Note: the PDK is modified. The flow below ran on IHP SG13G2 with a modified .lib file, in which the cells' delays, pin capacitances and power were randomly rescaled. The results are therefore not those of the original IHP SG13G2. The other PDK files (.lef, .gds, wire RC) are unchanged.

## src/rtl/ft6_pkg.sv

```systemverilog
// Shared FT601 write-engine types, bus limits and width helpers.
package ft6_pkg;

   localparam int unsigned FT6_DATA_W_16     = 16;
   localparam int unsigned FT6_DATA_W_32     = 32;
   localparam int unsigned FT6_MAX_BURST_MAX = 65535;
   localparam int unsigned FT6_SETTLE_MAX    = 15;
   localparam int unsigned FT6_BURST_CNT_W   = $clog2(FT6_MAX_BURST_MAX + 1);
   localparam int unsigned FT6_SETTLE_W      = $clog2(FT6_SETTLE_MAX + 1);

   typedef enum logic [1:0] {
      ST_IDLE   = 2'd0,
      ST_SETTLE = 2'd1,
      ST_WRITE  = 2'd2
   } ft6_state_e;

   function automatic int unsigned be_width(input int unsigned data_w);
      return data_w / 8;
   endfunction

endpackage

```

## src/rtl/ft6_write_burst.sv

```systemverilog
// FT601 245-synchronous write engine: drains an FWFT FIFO onto the FT601 bus in
// bounded bursts, holding any refused word until it can be re-presented.
module ft6_write_burst
   import ft6_pkg::*;
#(
   parameter int unsigned DATA_W     = 32,
   parameter int unsigned BE_W       = be_width(DATA_W),
   parameter int unsigned MAX_BURST  = 1024,
   parameter int unsigned TXE_SETTLE = 1,
   parameter int unsigned CNT_W      = 32
) (
   input  logic              ft6_clk,
   input  logic              rst,
   input  logic              enable,
   input  logic              ft6_txe_n,
   output logic [DATA_W-1:0] ft6_data,
   output logic [BE_W-1:0]   ft6_be,
   output logic              ft6_wr_n,
   input  logic              fifo_empty,
   input  logic [DATA_W-1:0] fifo_data,
   input  logic [BE_W-1:0]   fifo_be,
   output logic              fifo_rd_en,
   output logic [CNT_W-1:0]  words_sent,
   output logic              busy
);

   localparam int unsigned               BURST_CMP_W = FT6_BURST_CNT_W + 1;
   localparam logic [BURST_CMP_W-1:0]    BURST_LAST  = BURST_CMP_W'(MAX_BURST);
   localparam logic [FT6_SETTLE_W-1:0]   SETTLE_INIT = FT6_SETTLE_W'(TXE_SETTLE);
   localparam bit                        SKIP_SETTLE = (TXE_SETTLE == 0);

   // Reject illegal parameterisations at elaboration.
   if (DATA_W != FT6_DATA_W_16 && DATA_W != FT6_DATA_W_32) begin : g_bad_data_w
      $error("ft6_write_burst: DATA_W must be 16 or 32");
   end
   if (MAX_BURST < 1 || MAX_BURST > FT6_MAX_BURST_MAX) begin : g_bad_burst
      $error("ft6_write_burst: MAX_BURST out of range");
   end
   if (TXE_SETTLE > FT6_SETTLE_MAX) begin : g_bad_settle
      $error("ft6_write_burst: TXE_SETTLE out of range");
   end

   ft6_state_e                 state_q, state_d;
   logic [DATA_W-1:0]          data_q, data_d;
   logic [BE_W-1:0]            be_q, be_d;
   logic                       vld_q, vld_d;
   logic                       wr_n_q, wr_n_d;
   logic [FT6_BURST_CNT_W-1:0] burst_cnt_q, burst_cnt_d;
   logic [FT6_SETTLE_W-1:0]    settle_cnt_q, settle_cnt_d;
   logic [CNT_W-1:0]           words_q, words_d;
   logic                       accepted, at_limit, stop, pop;

   assign accepted = ~wr_n_q & ~ft6_txe_n;
   assign at_limit = ({1'b0, burst_cnt_q} + BURST_CMP_W'(1)) == BURST_LAST;
   assign stop     = ft6_txe_n | ~enable | (accepted & at_limit);
   // A pop refills the holding register only when it is free or being accepted now.
   assign pop      = (state_q == ST_WRITE) & ~stop & ~fifo_empty & (~vld_q | accepted);

   always_ff @(posedge ft6_clk or posedge rst) begin
      if (rst) state_q <= ST_IDLE;
      else     state_q <= state_d;
   end

   always_comb begin
      state_d = state_q;
      unique case (state_q)
         ST_IDLE: begin
            if (enable && !ft6_txe_n && (vld_q || !fifo_empty))
               state_d = SKIP_SETTLE ? ST_WRITE : ST_SETTLE;
         end
         ST_SETTLE: begin
            if (ft6_txe_n)                                  state_d = ST_IDLE;
            else if (settle_cnt_q == FT6_SETTLE_W'(1))      state_d = ST_WRITE;
         end
         ST_WRITE: begin
            if (stop || !vld_d) state_d = ST_IDLE;
         end
         default: state_d = ST_IDLE;
      endcase
   end

   always_comb begin
      data_d       = data_q;
      be_d         = be_q;
      vld_d        = vld_q;
      wr_n_d       = 1'b1;
      burst_cnt_d  = burst_cnt_q;
      settle_cnt_d = settle_cnt_q;
      words_d      = words_q;
      if (accepted) begin
         words_d     = words_q + CNT_W'(1);
         burst_cnt_d = burst_cnt_q + FT6_BURST_CNT_W'(1);
      end
      if (pop) begin
         data_d = fifo_data;
         be_d   = fifo_be;
         vld_d  = 1'b1;
      end else if (accepted) begin
         vld_d  = 1'b0;
      end
      unique case (state_q)
         ST_IDLE: begin
            burst_cnt_d = '0;
            if (state_d == ST_SETTLE) settle_cnt_d = SETTLE_INIT;
         end
         ST_SETTLE: begin
            if (!ft6_txe_n) settle_cnt_d = settle_cnt_q - FT6_SETTLE_W'(1);
         end
         ST_WRITE: wr_n_d = ~(vld_d & ~stop);
         default: ;
      endcase
   end

   always_ff @(posedge ft6_clk or posedge rst) begin
      if (rst) begin
         data_q       <= '0;
         be_q         <= '0;
         vld_q        <= 1'b0;
         wr_n_q       <= 1'b1;
         burst_cnt_q  <= '0;
         settle_cnt_q <= '0;
         words_q      <= '0;
      end else begin
         data_q       <= data_d;
         be_q         <= be_d;
         vld_q        <= vld_d;
         wr_n_q       <= wr_n_d;
         burst_cnt_q  <= burst_cnt_d;
         settle_cnt_q <= settle_cnt_d;
         words_q      <= words_d;
      end
   end

   assign ft6_data   = data_q;
   assign ft6_wr_n   = wr_n_q;
   assign ft6_be     = wr_n_q ? '0 : be_q;
   assign fifo_rd_en = pop;
   assign words_sent = words_q;
   assign busy       = (state_q != ST_IDLE);

endmodule
```

## config.mk

```make
export PLATFORM = ihp-sg13g2
export DESIGN_NAME = ft6_write_burst
export DESIGN_NICKNAME = d
export VERILOG_FILES = /design/src/rtl/ft6_pkg.sv /design/src/rtl/ft6_write_burst.sv
export SDC_FILE = /design/constraint.sdc
export NUM_CORES = 1
export LEC_CHECK = 0
export ABC_AREA = 1
export BUFFER_PORTS_ARGS = -buffer_cell sg13g2_buf_2
export CORE_ASPECT_RATIO = 0.6
export CORE_MARGIN = 20
export CORE_UTILIZATION = 58
export CTS_CLUSTER_DIAMETER = 120
export DETAILED_ROUTE_END_ITERATION = 6
export LIB_FILES = /design/modified/sg13g2_stdcell_typ_1p20V_25C.lib
export PLACE_DENSITY = 0.87
export SYNTH_ARGS = -nofsm -noshare
export SYNTH_HDL_FRONTEND = slang
export SYNTH_SLANG_ARGS = --single-unit
```

## constraint.sdc

```tcl
create_clock -name ft6_clk -period 2 [get_ports ft6_clk]
set_input_delay 0.4 -clock ft6_clk [delete_from_list [all_inputs] [get_ports ft6_clk]]
set_output_delay 0.4 -clock ft6_clk [all_outputs]
set_load 0.02 [all_outputs]
```

## ihp-sg13g2_excerpts/config.mk

```make
# From ihp-sg13g2/config.mk (excerpt)
# The design's config.mk overrides what is set with ?=.
export DONT_USE_CELLS += \
sg13g2_lgcp_1 \
sg13g2_sighold \
sg13g2_slgcp_1 \
sg13g2_dfrbp_2
export IO_PLACER_V ?= Metal2
export IO_PLACER_H ?= Metal3
export CORE_MARGIN ?= 17.5
export PLACE_DENSITY ?= 0.65
export MIN_ROUTING_LAYER    ?= Metal2
export MAX_ROUTING_LAYER    ?= Metal5
```

## ihp-sg13g2_excerpts/tech.lef

```lef
# From ihp-sg13g2/lef/sg13g2_tech.lef (excerpt)
LAYER Metal2
  TYPE ROUTING ;
  DIRECTION VERTICAL ;
  PITCH 0.48 ;
  WIDTH 0.20 ;
END Metal2
LAYER Metal3
  TYPE ROUTING ;
  DIRECTION HORIZONTAL ;
  PITCH 0.42 ;
  WIDTH 0.20 ;
END Metal3
LAYER Metal4
  TYPE ROUTING ;
  DIRECTION VERTICAL ;
  PITCH 0.48 ;
  WIDTH 0.20 ;
END Metal4
LAYER Metal5
  TYPE ROUTING ;
  DIRECTION HORIZONTAL ;
  PITCH 0.42 ;
  WIDTH 0.20 ;
END Metal5
# From ihp-sg13g2/lef/sg13g2_stdcell.lef (excerpt)
SITE CoreSite
  CLASS CORE ;
  SIZE 0.48 BY 3.78 ;
END CoreSite
```

## ihp-sg13g2_excerpts/setRC.tcl

```tcl
# From ihp-sg13g2/setRC.tcl (excerpt)
# kohm/um and pF/um, for estimates until the routed wires are extracted.
set_layer_rc -layer Metal2 -resistance 2.53519E-03 -capacitance 1.69121E-04
set_layer_rc -layer Metal3 -resistance 1.54329E-03 -capacitance 1.82832E-04
set_layer_rc -layer Metal4 -resistance 6.31424E-04 -capacitance 1.66454E-04
set_layer_rc -layer Metal5 -resistance 6.84051E-04 -capacitance 8.57431E-05
set_wire_rc -signal -resistance 2.07259E-03 -capacitance 1.73072E-04
set_wire_rc -clock -resistance 2.48603E-03 -capacitance 1.44812E-04
```

## ihp-sg13g2_excerpts/modified/cells.lib

```liberty
/* Modified .lib (not the original IHP SG13G2 values) */
/* Excerpt of the modified library that the flow read. It holds, for a selection of cell families,
   the type with the most total area after synthesis of run 1. Some cells of the worst setup path
   after layout of run 1 are included. Delay tables are given for some arcs of that path, cut to the
   rows and columns near its slews and loads. Further tables are examples, with their first few
   index points only. Other cells, attributes and tables are omitted. */
/* /design/modified/sg13g2_stdcell_typ_1p20V_25C.lib (modified) */
library (sg13g2_stdcell_typ_1p20V_25C) {
  delay_model : table_lookup;
  capacitive_load_unit (1,pf);
  leakage_power_unit : "1pW";
  time_unit : "1ns";
  voltage_unit : "1V";
  input_threshold_pct_fall : 50;
  input_threshold_pct_rise : 50;
  nom_voltage : 1.2;
  output_threshold_pct_fall : 50;
  output_threshold_pct_rise : 50;
  slew_lower_threshold_pct_fall : 20;
  slew_lower_threshold_pct_rise : 20;
  slew_upper_threshold_pct_fall : 80;
  slew_upper_threshold_pct_rise : 80;
  power_lut_template (POWER_7x7ds1) {
    variable_1 : input_transition_time;
    variable_2 : total_output_net_capacitance;
  }
  lu_table_template (TIMING_DELAY_7x7ds1) {
    variable_1 : input_net_transition;
    variable_2 : total_output_net_capacitance;
  }
  power_lut_template (passive_POWER_7x1ds1) {
    variable_1 : input_transition_time;
  }
  cell (sg13g2_a21oi_1) {
    area : 9.072;
    cell_leakage_power : 112.187;
    pin (Y) {
      direction : "output";
      function : "!((A1*A2)+B1)";
      timing () {
        related_pin : "A1";
        timing_sense : negative_unate;
        timing_type : combinational;
        cell_rise (TIMING_DELAY_7x7ds1) {
          index_1 ("0.0186, 0.0966");
          index_2 ("0.001, 0.0234, 0.039");
          values ( \
            "0.0342444, 0.130453, 0.196177", \
            "0.0530329, 0.154148, 0.220182" \
          );
        }
      }
    }
    pin (A1) {
      direction : "input";
      capacitance : 0.0029235;
    }
    pin (A2) {
      direction : "input";
      capacitance : 0.00295801;
    }
    pin (B1) {
      direction : "input";
      capacitance : 0.00279194;
    }
  }
  cell (sg13g2_buf_2) {
    area : 9.072;
    pin (X) {
      direction : "output";
      function : "A";
      timing () {
        related_pin : "A";
        timing_sense : positive_unate;
        timing_type : combinational;
        cell_rise (TIMING_DELAY_7x7ds1) {
          index_1 ("0.0186, 0.0966");
          index_2 ("0.001, 0.0468");
          values ( \
            "0.056629, 0.127464", \
            "0.0944435, 0.16637" \
          );
        }
      }
    }
    pin (A) {
      direction : "input";
      capacitance : 0.00243591;
    }
  }
  cell (sg13g2_buf_8) {
    area : 23.5872;
    cell_leakage_power : 477.956;
    pin (X) {
      direction : "output";
      function : "A";
    }
    pin (A) {
      direction : "input";
      capacitance : 0.00796618;
    }
  }
  cell (sg13g2_dfrbpq_1) {
    area : 48.9888;
    cell_leakage_power : 520.726;
    pin (Q) {
      direction : "output";
      function : "IQ";
      timing () {
        related_pin : "CLK";
        timing_sense : non_unate;
        timing_type : rising_edge;
        cell_rise (TIMING_DELAY_7x7ds1) {
          index_1 ("0.0186, 0.0966, 0.174");
          index_2 ("0.001, 0.0234");
          values ( \
            "0.0812822, 0.115209", \
            "0.100819, 0.135045", \
            "0.114167, 0.14833" \
          );
        }
      }
    }
    pin (CLK) {
      direction : "input";
      capacitance : 0.00240962;
      internal_power () {
        rise_power (passive_POWER_7x1ds1) {
          index_1 ("0.0186, 0.0966, 0.174");
          values ( \
            "0.00729089, 0.00703593, 0.00705335" \
          );
        }
      }
    }
    pin (D) {
      direction : "input";
      capacitance : 0.00123507;
    }
    pin (RESET_B) {
      direction : "input";
      capacitance : 0.00442539;
    }
    ff (IQ,IQN) {
      clear : "RESET_B'";
      clocked_on : "CLK";
      next_state : "D";
    }
  }
  cell (sg13g2_inv_1) {
    area : 5.4432;
    cell_leakage_power : 74.3438;
    pin (Y) {
      direction : "output";
      function : "!(A)";
      timing () {
        related_pin : "A";
        timing_sense : negative_unate;
        timing_type : combinational;
        cell_rise (TIMING_DELAY_7x7ds1) {
          index_1 ("0.0186, 0.0966");
          index_2 ("0.001, 0.0234");
          values ( \
            "0.0108993, 0.0449954", \
            "0.0211117, 0.0675109" \
          );
        }
        cell_fall (TIMING_DELAY_7x7ds1) {
          index_1 ("0.0186, 0.0966");
          index_2 ("0.001, 0.0234, 0.039");
          values ( \
            "0.0105384, 0.0382385, 0.0565022", \
            "0.0210326, 0.0624605, 0.0824055" \
          );
        }
      }
      internal_power () {
        related_pin : "A";
        rise_power (POWER_7x7ds1) {
          index_1 ("0.0186, 0.0966, 0.174");
          index_2 ("0.001, 0.0234");
          values ( \
            "0.00176131, 0.00226493", \
            "0.00176079, 0.00198459", \
            "0.00197362, 0.00191997" \
          );
        }
      }
    }
    pin (A) {
      direction : "input";
      capacitance : 0.00206456;
    }
  }
  cell (sg13g2_nand2_1) {
    area : 7.2576;
    cell_leakage_power : 95.0574;
    pin (Y) {
      direction : "output";
      function : "!(A*B)";
      internal_power () {
        related_pin : "B";
        rise_power (POWER_7x7ds1) {
          index_1 ("0.0186, 0.0966, 0.174");
          index_2 ("0.001, 0.0234");
          values ( \
            "0.00243605, 0.0026203", \
            "0.00224554, 0.0024503", \
            "0.00239083, 0.00237329" \
          );
        }
      }
    }
    pin (A) {
      direction : "input";
      capacitance : 0.00236646;
    }
    pin (B) {
      direction : "input";
      capacitance : 0.00244206;
    }
  }
  cell (sg13g2_nand2_2) {
    area : 10.8864;
    pin (Y) {
      direction : "output";
      function : "!(A*B)";
      timing () {
        related_pin : "A";
        timing_sense : negative_unate;
        timing_type : combinational;
        cell_fall (TIMING_DELAY_7x7ds1) {
          index_1 ("0.0186, 0.0966");
          index_2 ("0.001, 0.0468");
          values ( \
            "0.0149899, 0.069383", \
            "0.0262787, 0.0917379" \
          );
        }
      }
    }
    pin (A) {
      direction : "input";
      capacitance : 0.00458513;
    }
    pin (B) {
      direction : "input";
      capacitance : 0.00468477;
    }
  }
  cell (sg13g2_nand3_1) {
    area : 9.072;
    pin (Y) {
      direction : "output";
      function : "!(A*B*C)";
      timing () {
        related_pin : "A";
        timing_sense : negative_unate;
        timing_type : combinational;
        cell_fall (TIMING_DELAY_7x7ds1) {
          index_1 ("0.0186, 0.0966");
          index_2 ("0.001, 0.0234");
          values ( \
            "0.023722, 0.0973312", \
            "0.0374871, 0.117224" \
          );
        }
      }
    }
    pin (A) {
      direction : "input";
      capacitance : 0.00236141;
    }
    pin (B) {
      direction : "input";
      capacitance : 0.00246778;
    }
    pin (C) {
      direction : "input";
      capacitance : 0.00244292;
    }
  }
  cell (sg13g2_nor2_1) {
    area : 7.2576;
    cell_leakage_power : 68.8265;
    pin (Y) {
      direction : "output";
      function : "!(A+B)";
      timing () {
        related_pin : "A";
        timing_sense : negative_unate;
        timing_type : combinational;
        cell_rise (TIMING_DELAY_7x7ds1) {
          index_1 ("0.0186, 0.0966, 0.174");
          index_2 ("0.001, 0.0234, 0.039");
          values ( \
            "0.0385921, 0.159084, 0.24168", \
            "0.0603618, 0.187717, 0.270591", \
            "0.0721906, 0.2127, 0.296632" \
          );
        }
      }
    }
    pin (A) {
      direction : "input";
      capacitance : 0.00288865;
    }
    pin (B) {
      direction : "input";
      capacitance : 0.00277311;
    }
  }
  cell (sg13g2_o21ai_1) {
    area : 9.072;
    cell_leakage_power : 94.98;
    pin (Y) {
      direction : "output";
      function : "!((A1+A2)*B1)";
      timing () {
        related_pin : "A1";
        timing_sense : negative_unate;
        timing_type : combinational;
        cell_rise (TIMING_DELAY_7x7ds1) {
          index_1 ("0.0186, 0.0966, 0.174");
          index_2 ("0.001, 0.0234");
          values ( \
            "0.0681783, 0.2281", \
            "0.0972553, 0.261153", \
            "0.116162, 0.28944" \
          );
        }
      }
    }
    pin (A1) {
      direction : "input";
      capacitance : 0.00273096;
    }
    pin (A2) {
      direction : "input";
      capacitance : 0.00270589;
    }
    pin (B1) {
      direction : "input";
      capacitance : 0.0025998;
    }
  }
  cell (sg13g2_xnor2_1) {
    area : 14.5152;
    cell_leakage_power : 251.249;
    pin (Y) {
      direction : "output";
      function : "!(A^B)";
      timing () {
        related_pin : "A";
        timing_sense : non_unate;
        timing_type : combinational;
        cell_rise (TIMING_DELAY_7x7ds1) {
          index_1 ("0.0186, 0.0966, 0.174");
          index_2 ("0.001, 0.0234, 0.039");
          values ( \
            "0.0369893, 0.126762, 0.187916", \
            "0.0557177, 0.148636, 0.210038", \
            "0.0673521, 0.16753, 0.229461" \
          );
        }
      }
    }
    pin (A) {
      direction : "input";
      capacitance : 0.00410391;
    }
    pin (B) {
      direction : "input";
      capacitance : 0.00371447;
    }
  }
}
```

The following results are with the modified .lib, not the original.
# Yosys cells after proc, flatten, opt, wreduce, memory -nomap -nowiden
# Cells that the tools add are included.
# word_totals
input_bits,41
out_inout_bits,71
ff_bits,92
# op_classes
add_sub_neg,4
muxes,14
eq_ne,7
n_bitwise,16
n_reduce_logical,12
# op_table
op,n
adder 32 x 1 -> 32 bit (second input constant),1
2-to-1 mux 16 bit,2
adder 16 x 1 -> 17 bit (second input constant),1
== test 17 x 11 -> 1 bit (second input constant),1
adder 16 x 1 -> 16 bit (second input constant),1
2-to-1 mux 4 bit,3
2-to-1 mux 2 bit,4
one-hot mux 4 bit (2 select lines),1
inverter 1 bit,7
AND 1 bit,6
one-hot mux 2 bit (3 select lines),1
nonzero test 2 bit,3
== test 2 x 1 -> 1 bit (second input constant),2
== test 4 x 1 -> 1 bit (second input constant),1
!= test 2 bit (second input constant),2
subtractor 4 x 1 -> 4 bit (second input constant),1
zero test 1 bit,3
2-to-1 mux 1 bit,3
bitwise OR 1 bit,3
AND reduction 3 bit,1
== test 2 bit (second input constant),1
logical AND 1 bit,2
zero test 2 bit,1
logical OR 1 bit,2

# Logic depth before layout (Yosys ltp)
# Gate-level depths: netlist of run 1.
# depth
word_depth,16
mapped_depth,20

# Least setup slack after synthesis of run 1
# No wires, ideal clock.
# synth_path
path_type,input -> output
startpoint,input ft6_txe_n
endpoint,output fifo_rd_en
setup_slack_ns,0.758
t_arrival_ns,0.842
path_stages,12
path_buffers,1
required_time_ns,1.600
cell_sequence,inv_1 nand2_1 inv_1 nand3_1 inv_1 nand4_1 nand2b_1 inv_1 nand2_1 nand3_1 inv_2 buf_2
# synth_via
elab_chain_len,8
# synth_rtl
element,line,rtl
from (decl),ft6_write_burst.sv:15,"input logic ft6_txe_n,"
inverter 1 bit,ft6_write_burst.sv:53,assign accepted = ~wr_n_q & ~ft6_txe_n;
AND 1 bit,ft6_write_burst.sv:53,
AND 1 bit,ft6_write_burst.sv:55,assign stop = ft6_txe_n | ~enable | (accepted & at_limit);
bitwise OR 1 bit,ft6_write_burst.sv:55,
inverter 1 bit,ft6_write_burst.sv:57,assign pop = (state_q == ST_WRITE) & ~stop & ~fifo_empty & (~vld_q | accepted);
AND 1 bit (2 in series),ft6_write_burst.sv:57,
AND 1 bit *,ft6_write_burst.sv:57,
to (decl),ft6_write_burst.sv:22,"output logic fifo_rd_en,"
# Every way passes the cells marked *; elsewhere a longest branch is shown, timed or not.

# Worst setup path after layout of run 1
# layout_path
startpoint,register burst_cnt_q[0]
endpoint,output fifo_rd_en
# layout_via
elab_chain_len,8
# layout_rtl
element,line,rtl
from (decl),ft6_write_burst.sv:48,"logic [FT6_BURST_CNT_W-1:0] burst_cnt_q, burst_cnt_d;"
from (signal assigned),ft6_write_burst.sv:128,burst_cnt_q <= burst_cnt_d;
adder 16 x 1 -> 17 bit,ft6_write_burst.sv:54,"assign at_limit = ({1'b0, burst_cnt_q} + BURST_CMP_W'(1)) == BURST_LAST;"
== test 17 x 11 -> 1 bit,ft6_write_burst.sv:54,
AND 1 bit,ft6_write_burst.sv:55,
bitwise OR 1 bit,ft6_write_burst.sv:55,
inverter 1 bit,ft6_write_burst.sv:57,
AND 1 bit (3 in series),ft6_write_burst.sv:57,
# Every way passes these cells.

# Use of the excerpt's cells after synthesis of run 1
# synth_cell_usage
cell,n,area_um2
dfrbpq_1,92,4507.0
nand2_1,167,1212.0
inv_1,93,506.2
nand3_1,36,326.6
xnor2_1,22,319.3
nand2_2,19,206.8
buf_8,4,94.3
o21ai_1,9,81.6
a21oi_1,4,36.3
buf_2,3,27.2
nor2_1,1,7.3
types not in the excerpt (6),40,424.6
total,490,7749.3

# Slew, load and delay along the final worst setup path of run 1
# Extracted parasitics: loads include the wires, and delays are computed at the effective capacitance, not at the whole load.
# layout_path_start
path_type,register -> output
launch_clock_arrival_ns,0.2894
# layout_arcs
cell,arc,edge_in_out,wire_delay_in_ns,input_transition_ns,fanout,output_load_pF,arc_delay_ns
dfrbpq_1,CLK to Q,rise to rise,0.0000,0.0276,4,0.0169,0.1076
nand4_1,D to Y,rise to fall,0.0002,0.0399,1,0.0042,0.0626
inv_1,A to Y,fall to rise,0.0000,0.0454,1,0.0045,0.0204
nand3_1,A to Y,rise to fall,0.0000,0.0163,1,0.0050,0.0366
inv_2,A to Y,fall to rise,0.0000,0.0349,3,0.0134,0.0214
nand2_2,A to Y,rise to fall,0.0001,0.0191,2,0.0080,0.0233
inv_1,A to Y,fall to rise,0.0001,0.0193,2,0.0065,0.0194
nand3_1,A to Y,rise to fall,0.0001,0.0177,2,0.0072,0.0439
inv_1,A to Y,fall to rise,0.0001,0.0438,1,0.0034,0.0183
nand2_1,A to Y,rise to fall,0.0000,0.0140,3,0.0089,0.0333
inv_1,A to Y,fall to rise,0.0001,0.0324,2,0.0062,0.0212
nand3_1,A to Y,rise to fall,0.0000,0.0184,1,0.0034,0.0316
nand2_1,B to Y,fall to rise,0.0000,0.0284,2,0.0073,0.0260
inv_1,A to Y,rise to fall,0.0001,0.0232,1,0.0032,0.0139
nand2_1,B to Y,fall to rise,0.0000,0.0090,2,0.0060,0.0200
nand3_1,A to Y,rise to fall,0.0000,0.0187,6,0.0211,0.0897
inv_2,A to Y,fall to rise,0.0003,0.1030,2,0.0054,0.0230
buf_2,A to X,rise to rise,0.0000,0.0178,1,0.0284,0.0982
# layout_path_end
t_arrival_ns,1.0018
required_time_ns,1.6000
setup_slack_ns,0.5982

The following results are with the modified .lib, not the original.
==> impl_metrics.yaml, run 1 <==
detailed_routing:
  viasPerCell: 5.447
  drc_errors: 0
  first_pass_iters: 4
  antenna_left: 0
  vias: 3497
  wl_per_cell_microns: 23.47
  drt_wl_total_microns: 15070
  drt-initial-drc-count: 139
clock_tree:
  post-cts-setup-buffers: 0
  cts_tree: "built"
  numClockSinks: 92
  clkSlewWorstSetupHoldPaths_ns: 0.03
  hold_buffers: 0
  cts_root_buffer: "buf_8"
  clk_latency_ns: 0.29
  cts_buffers: 17
  clock_path_buffers: 2
  cts_resized: 0
  ctsHtreeMaxLevel: 4
timing:
  post-route-period-util: 0.7009
  setup_slack_ns: 0.5982
  hold_violations: 0
  rsz0062_at_grt: "false"
  fin_hold_ws_ns: 0.1426
  finalClockSkew_ns: 0.01089
  setup_violations: 0
  slew_violations: 0
  finalSetupTns_ns: 0
  drv_fanout: 1
  max_freq_ghz: 0.7134
  worstMarginPinSlew_ns: 0.2217
  min_period_ns: 1.402
  relSlewSlack: 0.9116
logic_synthesis:
  yosys_warnings: 1
  syn_inst: 490
  synth-seq-area-share: 0.5816
  synth_area_sq_um: 7749
  avgSynthCellArea_sq_um: 15.81
  syn-num-nets: 531
  synth_cell_types: 17
  synth_flop_cell: "dfrbpq_1"
  ys_ff_latch: 92
critical_path:
  cp_data_arrival_time_ns: 1.00
  cp-start-kind: "flip-flop"
  cpMaxStageDelayCell: "dfrbpq_1"
  worst_path_dominant_cell_family: "simple AND/OR/NAND/NOR gates"
  ff2ff_path_depth: 21
  cp_cell_sequence: "nand4_1, inv_1, nand3_1, inv_2, nand2_2, inv_1, nand3_1, inv_1, nand2_1, inv_1, nand3_1, nand2_1, inv_1, nand2_1, nand3_1, inv_2, buf_2"
  crit_top_cell: "inv_1"
  critPathMaxStageDelay_ns: 0.11
  cp_num_buf_inv: 8
  path_max_fanout: 6
  crit_required_ns: 1.60
  r2r_start: "burst_cnt_q[0]"
  crit_path_end_kind: "output pin"
  crit_type: "reg2out"
  r2r_end: "ft6_data[24]"
  reg2reg_slack_ns: 0.77
die:
  die_area_sq_um: 24510
  die_height_microns: 129.5
  rows: 22
  core_sq_um: 12370
  ios: 112
  die_w_microns: 189.2
  taps: 0
  start_util: 0.6262
pwr:
  peakVddDrop_v: 0.007623
  power_density_nw_per_um2: 407.2
  p_leak_nw: 239.4
  power_mw: 3.916
hold_path:
  worstHoldPathType: "reg2reg"
  whs_endpoint: "ft6_data[10]"
  hold_start: "ft6_data[10]"
  min_path_cells: 2
placement:
  gp_congestion: 0.5693
  post-dp-hpwl_microns: 11850
  io_buffers: 111
  place_area_sq_um: 8831
  dp.cells: 621
  place_ws_ns: 0.5257
final_layout:
  mostFrequentLayoutCell: "nand2_1"
  fin_util: 0.7771
  fin_area_sq_um: 9616
  final_nets: 681
  final_cell_mix: "nand2_1 (167), buf_2 (115), inv_1 (93)"
  syn_to_final_growth_pct: 24.09
  final_cells: 642
  num_antenna_cells: 0
  drive_gt1_frac: 0.2383
grt:
  grt_max_degree: 17
  track_usage: 0.08507
  grt_pass1_vias: 3655
  antenna_found_initial: 0
  grt_pass1_wl_microns: 23460
  grt_overflow: 0
run_status:
  status: "finished, violations left"
  violations: "fanout limit"
run:
  maxCapViolations: 0
## sequential cells by signal, summed over array words and instances, names as in the netlist
name / count
be_q: 4
burst_cnt_q: 16
ft6_data: 32
ft6_wr_n: 1
settle_cnt_q: 4
state_q: 2
vld_q: 1
words_sent: 32
## cells in the mapped netlist (3+ instances only)
library cell  number  area, sq um
buf_8              4        94.35
xor2_1             8        116.1
dfrbpq_1          92         4507
inv_1             93        506.2
xnor2_1           22        319.3
o21ai_1            9        81.65
nand3_1           36        326.6
buf_1              3        21.77
buf_2              3        27.22
a21oi_1            4        36.29
nand2_1          167         1212
nand2_2           19        206.8
nand2b_1          14        127.0
nand4_1           11        119.8
## tightest hold or removal path: stages (launching register included)
cell and delay, ns:
dfrbpq_1 0.09, nand2_1 0.02, nand2_1 0.02
## layout make-up
class,instances,area (sq um)
Clock buffer,21,785.6
Fill cell,479,2758
Inverter,95,520.7
Multi-Input combinational cell,293,2578
Sequential cell,92,4507
Timing Repair Buffer,141,1225
## worst max path at each step
| stage | end | cells after the start | start | slack, ns |
|---|---|---|---|---|
| after global placement | ft6_data[24] | 16 | ft6_txe_n | 0.62 |
| after floorplan | fifo_rd_en | 12 | ft6_txe_n | 0.76 |
| after global routing | fifo_rd_en | 17 | burst_cnt_q[0] | 0.45 |
| after detailed placement | ft6_data[16] | 16 | ft6_txe_n | 0.53 |
| after CTS | fifo_rd_en | 17 | burst_cnt_q[0] | 0.58 |
| final | fifo_rd_en | 17 | burst_cnt_q[0] | 0.60 |
## report_power, final
part | internal, mW | switching [mW] | total, mW
logic | 0.203 | 0.285 | 0.488
registers | 1.84 | 0.0720 | 1.91
clock network | 1.01 | 0.505 | 1.52
total | 3.05 | 0.861 | 3.92
## layer usage
layer,vias to the layer above,track usage,wire length [microns]
Metal1,1848,-,-
Metal2,1591,0.2034,7872
Metal3,56,0.1449,7039
Metal4,2,0,150
Metal5,-,0,6
## cells by family after synthesis
logic type | Yosys count | share of synthesized area
buf+inv | 105 | 0.08569
xor+xnor | 30 | 0.05619
flops | 92 | 0.5816
compound gates | 15 | 0.01850
simple gates | 248 | 0.2580
No activity file was read; power rests on OpenSTA's default activity.
==> run 2, diff against run 1 <==
--- a/config.mk
+++ b/config.mk
@@ -5,15 +5,15 @@
 export SDC_FILE = /design/constraint.sdc
 export NUM_CORES = 1
 export LEC_CHECK = 0
-export ABC_AREA = 1
+export ABC_AREA = 0
 export BUFFER_PORTS_ARGS = -buffer_cell sg13g2_buf_2
 export CORE_ASPECT_RATIO = 0.6
 export CORE_MARGIN = 20
-export CORE_UTILIZATION = 58
+export CORE_UTILIZATION = 53
 export CTS_CLUSTER_DIAMETER = 120
 export DETAILED_ROUTE_END_ITERATION = 6
 export LIB_FILES = /design/modified/sg13g2_stdcell_typ_1p20V_25C.lib
-export PLACE_DENSITY = 0.87
+export PLACE_DENSITY = 0.82
 export SYNTH_ARGS = -nofsm -noshare
 export SYNTH_HDL_FRONTEND = slang
 export SYNTH_SLANG_ARGS = --single-unit
==> constraint.sdc (replaced) <==
create_clock -name ft6_clk -period 1.3 [get_ports ft6_clk]
set_input_delay 0.26 -clock ft6_clk [delete_from_list [all_inputs] [get_ports ft6_clk]]
set_output_delay 0.26 -clock ft6_clk [all_outputs]
set_load 0.02 [all_outputs]
The following results are with the modified .lib, not the original.
==> impl_metrics.yaml, run 2 <==
run_status:
  status: "finished, violations left"
  violations: "fanout limit"
detailed_routing:
  drc_errors: 0
  viasPerCell: 5.813
  antenna_left: 0
  wl_metal2_microns: 6670
  drt-initial-drc-count: 124
  first_pass_iters: 4
  metal4_length_microns: 140
  wl_metal3_microns: 6425
  vias: 2709
  wl_per_cell_microns: 28.40
  drt_wl_total_microns: 13240
logic_synthesis:
  syn_inst: 311
  synth-seq-area-share: 0.6240
  yosys.area.top_type: "dfrbpq_1"
  synth_top_area_share: 0.6240
  synth_cell_types: 29
  syn-num-nets: 352
  yosys.area_share.simple: 0.1419
  synth_most_common_cell: "dfrbpq_1"
  muxShareOfSynthArea: 0.09219
  yosys_warnings: 1
  synth_compound_gate_area_share: 0.01130
  synth_comb_area_leader: "simple AND/OR/NAND/NOR gates"
  synth_area_sq_um: 7223
  synthXorXnorAreaFrac: 0.09847
  synth_commonest_cells: "dfrbpq_1 (92), xnor2_1 (35), mux2_1 (29)"
  synthTopCellsByArea: "dfrbpq_1 (62%), mux2_1 (7.3%), xnor2_1 (7.0%), xor2_1 (2.8%), nor2_1 (2.4%)"
  ys_ff_latch: 92
  synth_flop_cell: "dfrbpq_1"
  avgSynthCellArea_sq_um: 23.23
timing:
  hold_violations: 0
  post-route-period-util: 0.9233
  slew_violations: 0
  finalSetupTns_ns: 0
  relSlewSlack: 0.8647
  min_period_ns: 1.200
  setup_violations: 0
  finalClockSkew_ns: 0.01390
  max_freq_ghz: 0.8331
  drv_fanout: 1
  rsz0062_at_grt: "false"
  worstMarginPinSlew_ns: 0.3392
critical_path:
  cp-start-kind: "flip-flop"
  cp_data_arrival_time_ns: 0.94
  startpoint: "burst_cnt_q[2]"
  crit_required_ns: 1.04
  crit_type: "reg2out"
  path_max_fanout: 8
  crit_path_end_kind: "output pin"
  r2r_start: "burst_cnt_q[2]"
  reg2reg_slack_ns: 0.33
final_layout:
  drive_gt1_frac: 0.3155
  syn_to_final_growth_pct: 25.50
  mostFrequentLayoutCell: "buf_2"
  multi_input_area_sq_um: 2491
  num_antenna_cells: 0
  final.fill_count: 541
  final_cell_mix: "buf_2 (118), dfrbpq_1 (92), xnor2_1 (35)"
  fin_util: 0.6940
  final_nets: 505
  regArea_sq_um: 4507
pwr:
  power_density_nw_per_um2: 702.2
  p_leak_nw: 308.4
  peakVddDrop_v: 0.01084
die:
  die_area_sq_um: 24870
  core_sq_um: 13060
  rows: 23
  taps: 0
  ios: 112
  start_util: 0.5530
  die_height_microns: 130.4
  die_w_microns: 190.7
clock_tree:
  cts_buffers: 17
  clkSlewWorstSetupHoldPaths_ns: 0.03
  cts_root_buffer: "buf_8"
  ctsHtreeMaxLevel: 4
  hold_buffers: 0
  clk_latency_ns: 0.29
  numClockSinks: 92
  cts_tree: "built"
  clock_path_buffers: 2
hold_path:
  worstHoldPathType: "in2reg"
  hold_start: "fifo_empty"
grt:
  grt_max_degree: 17
  grt_pass1_wl_microns: 20070
  track_usage: 0.07149
  antenna_found_initial: 0
  grt_overflow: 0
  grt_pass1_vias: 2969
placement:
  io_buffers: 111
  post-dp-hpwl_microns: 10290
  gp_congestion: 0.6134
run:
  maxCapViolations: 0
[run 2: changes by cell type in the layout (fill, tap and decap cells not counted), sizes merged, moves of 13 or more]
cell,before,now
nand3,36,17
nand2,186,21
mux2,0,36
xnor2,22,35
inv,95,8
nor2,1,24
[run 2: cell families after synthesis]
kind of cell,after synthesis
compound gates,8
xor+xnor,49
buf+inv,15
flops,92
mux,36
simple gates,111
[run 2: critical path: stages (launching register included)]
cell      delay (ns)
dfrbpq_1        0.11
nand4_1         0.14
nor4_2          0.16
nand2_1         0.04
nand3_1         0.08
inv_1           0.03
buf_2           0.10
[run 2: worst paths after layout]
path,endpoint,depth (start not counted)
min reg2reg,words_sent[31],1
max reg2reg,ft6_data[18],6
max,fifo_rd_en,6
min,ft6_wr_n,2
max in group asynchronous,words_sent[29],4
min in group asynchronous,words_sent[17],2
[run 2: final cells by class]
cell class              instances  area share
multi-input cells             204      0.2748
inverters                       8    0.004804
repair buffers                141      0.1365
flip-flops and latches         92      0.4972
clock buffers                  21     0.08667
[run 2: per-layer routing]
| metal | global-route usage | vias to the layer above | part of all wire |
|---|---|---|---|
| Metal1 | - | 1437 | - |
| Metal2 | 0.1623 | 1249 | 0.50 |
| Metal3 | 0.1271 | 23 | 0.49 |
| Metal4 | 0 | 0 | 0.011 |
| Metal5 | 0 | - | 0 |
[run 2: repair_timing]
action                                  CTS  global route
endpoints found under the hold margin     0             0
endpoints found under the setup margin    0             1
gates resized for setup                   0             1
setup buffers                             0             0
[run 2: per-stage QoR]
step	power, mW	hold slack, ns	area (sq um)	setup slack, ns	cells
floorplan	3.652	0.1489	7223	0.2096	311
global placement	4.050	0.1391	8272	0.1833	445
detailed placement	4.077	0.1406	8272	0.1394	445
CTS	6.426	0.1104	9057	0.009545	466
global route	6.615	0.08824	9065	0.008973	466
finish	6.366	0.1215	9065	0.09971	466
[run 2: power by group]
part	internal [mW]	total, mW	switching (mW)
clock network	1.55	2.32	0.770
logic	0.428	0.909	0.481
registers	2.96	3.13	0.172
total	4.94	6.37	1.42
==> run 3, diff against run 2 <==
--- a/config.mk
+++ b/config.mk
@@ -14,6 +14,7 @@
 export DETAILED_ROUTE_END_ITERATION = 6
 export LIB_FILES = /design/modified/sg13g2_stdcell_typ_1p20V_25C.lib
 export PLACE_DENSITY = 0.82
+export REMOVE_ABC_BUFFERS = 1
 export SYNTH_ARGS = -nofsm -noshare
 export SYNTH_HDL_FRONTEND = slang
 export SYNTH_SLANG_ARGS = --single-unit
The following results are with the modified .lib, not the original.
==> impl_metrics.yaml, run 3 (same netlist as run 2, synthesis figures left out) <==
critical_path:
  cp_num_buf_inv: 2
  cp-start-kind: "flip-flop"
  cp_data_arrival_time_ns: 0.91
  critPathMaxStageDelay_ns: 0.17
  startpoint: "state_q[1]"
  worst_path_dominant_cell_family: "simple AND/OR/NAND/NOR gates"
  crit_required_ns: 1.04
  cpMaxStageDelayCell: "nand3_1"
  r2r_start: "burst_cnt_q[10]"
  cp_cell_sequence: "nor2b_1, nand2b_1, nor2_1, nand3_1, inv_1, buf_2"
  crit_type: "reg2out"
  crit_path_end_kind: "output pin"
  path_max_fanout: 7
pwr:
  peakVddDrop_v: 0.006306
  p_leak_nw: 305.8
  power_density_nw_per_um2: 698.7
placement:
  place_ws_ns: -0.02769
  place_area_sq_um: 8328
  gp_congestion: 0.5589
  post-dp-hpwl_microns: 10720
  io_buffers: 111
die:
  die_height_microns: 130.4
  taps: 0
  die_w_microns: 190.7
  core_sq_um: 13060
  die_area_sq_um: 24870
  ios: 112
  rows: 23
  start_util: 0.5530
hold_path:
  worstHoldPathType: "in2reg"
  hold_start: "fifo_data[14]"
clock_tree:
  hold_buffers: 0
  ctsHtreeMaxLevel: 4
  cts_buffers: 17
  clkSlewWorstSetupHoldPaths_ns: 0.03
  post-cts-setup-buffers: 0
  clock_path_buffers: 2
  cts_root_buffer: "buf_8"
  clk_latency_ns: 0.29
  numClockSinks: 92
  cts_tree: "built"
grt:
  grt_overflow: 0
  grt_pass1_vias: 3002
  grt_pass1_wl_microns: 20890
  antenna_found_initial: 0
  grt_max_degree: 17
  track_usage: 0.07415
final_layout:
  drive_gt1_frac: 0.3134
  syn_to_final_growth_pct: 26.27
  fin_util: 0.6983
  regArea_sq_um: 4507
  final_cell_mix: "buf_2 (115), dfrbpq_1 (92), xnor2_1 (35)"
  multi_input_area_sq_um: 2491
  num_antenna_cells: 0
  fin_area_sq_um: 9121
  final.fill_count: 540
  final_nets: 508
  mostFrequentLayoutCell: "buf_2"
detailed_routing:
  drt_wl_total_microns: 13510
  vias: 2730
  drt-initial-drc-count: 131
  wl_per_cell_microns: 28.80
  drc_errors: 0
  first_pass_iters: 4
  viasPerCell: 5.821
  antenna_left: 0
timing:
  finalClockSkew_ns: 0.005487
  slew_violations: 0
  worstMarginPinSlew_ns: 0.3849
  post-route-period-util: 0.9035
  hold_violations: 0
  max_freq_ghz: 0.8514
  min_period_ns: 1.175
  fin_hold_ws_ns: 0.1279
  setup_violations: 0
  drv_fanout: 1
  finalSetupTns_ns: 0
  setup_slack_ns: 0.1254
  rsz0062_at_grt: "false"
  relSlewSlack: 0.8465
run:
  maxCapViolations: 0
run_status:
  status: "finished, violations left"
  violations: "fanout limit"
-- run 3: path summary, 6_finish.rpt --
path | slack, ns | cells past startpoint | end
worst max-delay path | 0.13 | 6 | fifo_rd_en
worst min-delay path | 0.13 | 2 | ft6_data[14]
worst max register to register | 0.18 | 8 | ft6_data[1]
worst min register to register | 0.14 | 1 | words_sent[31]
max in group asynchronous | 0.73 | 4 | ft6_data[26]
min in group asynchronous | 0.18 | 2 | burst_cnt_q[6]
-- run 3: layout make-up --
class,count,share of cell area
timing repair buffer,144,0.1418
sequential,92,0.4941
inverter,8,0.004774
clock buffer,21,0.08613
multi-input combinational,204,0.2731
-- run 3: power breakdown --
part | internal, mW | switching, mW
clock | 1.55 | 0.766
combinational | 0.432 | 0.505
sequential | 2.96 | 0.157
total | 4.95 | 1.43
-- run 3: what timing repair did --
action,CTS,global route
setup endpoints to repair,0,1
endpoints found under the hold margin,0,0
resized for setup,0,1
-- run 3: metal layers --
| layer | wire, microns | GRT usage |
|---|---|---|
| Metal2 | 7324 | 0.1809 |
| Metal3 | 6114 | 0.1221 |
| Metal4 | 66 | 0 |
| Metal5 | 0 | 0 |
-- run 3: through the flow --
step           cells  power [mW]
6_report         469       6.373
3_3_place_gp     446       4.047
3_5_place_dp     448       4.083
4_1_cts          469       6.436
5_1_grt          469       6.633
2_1_floorplan    304       3.642
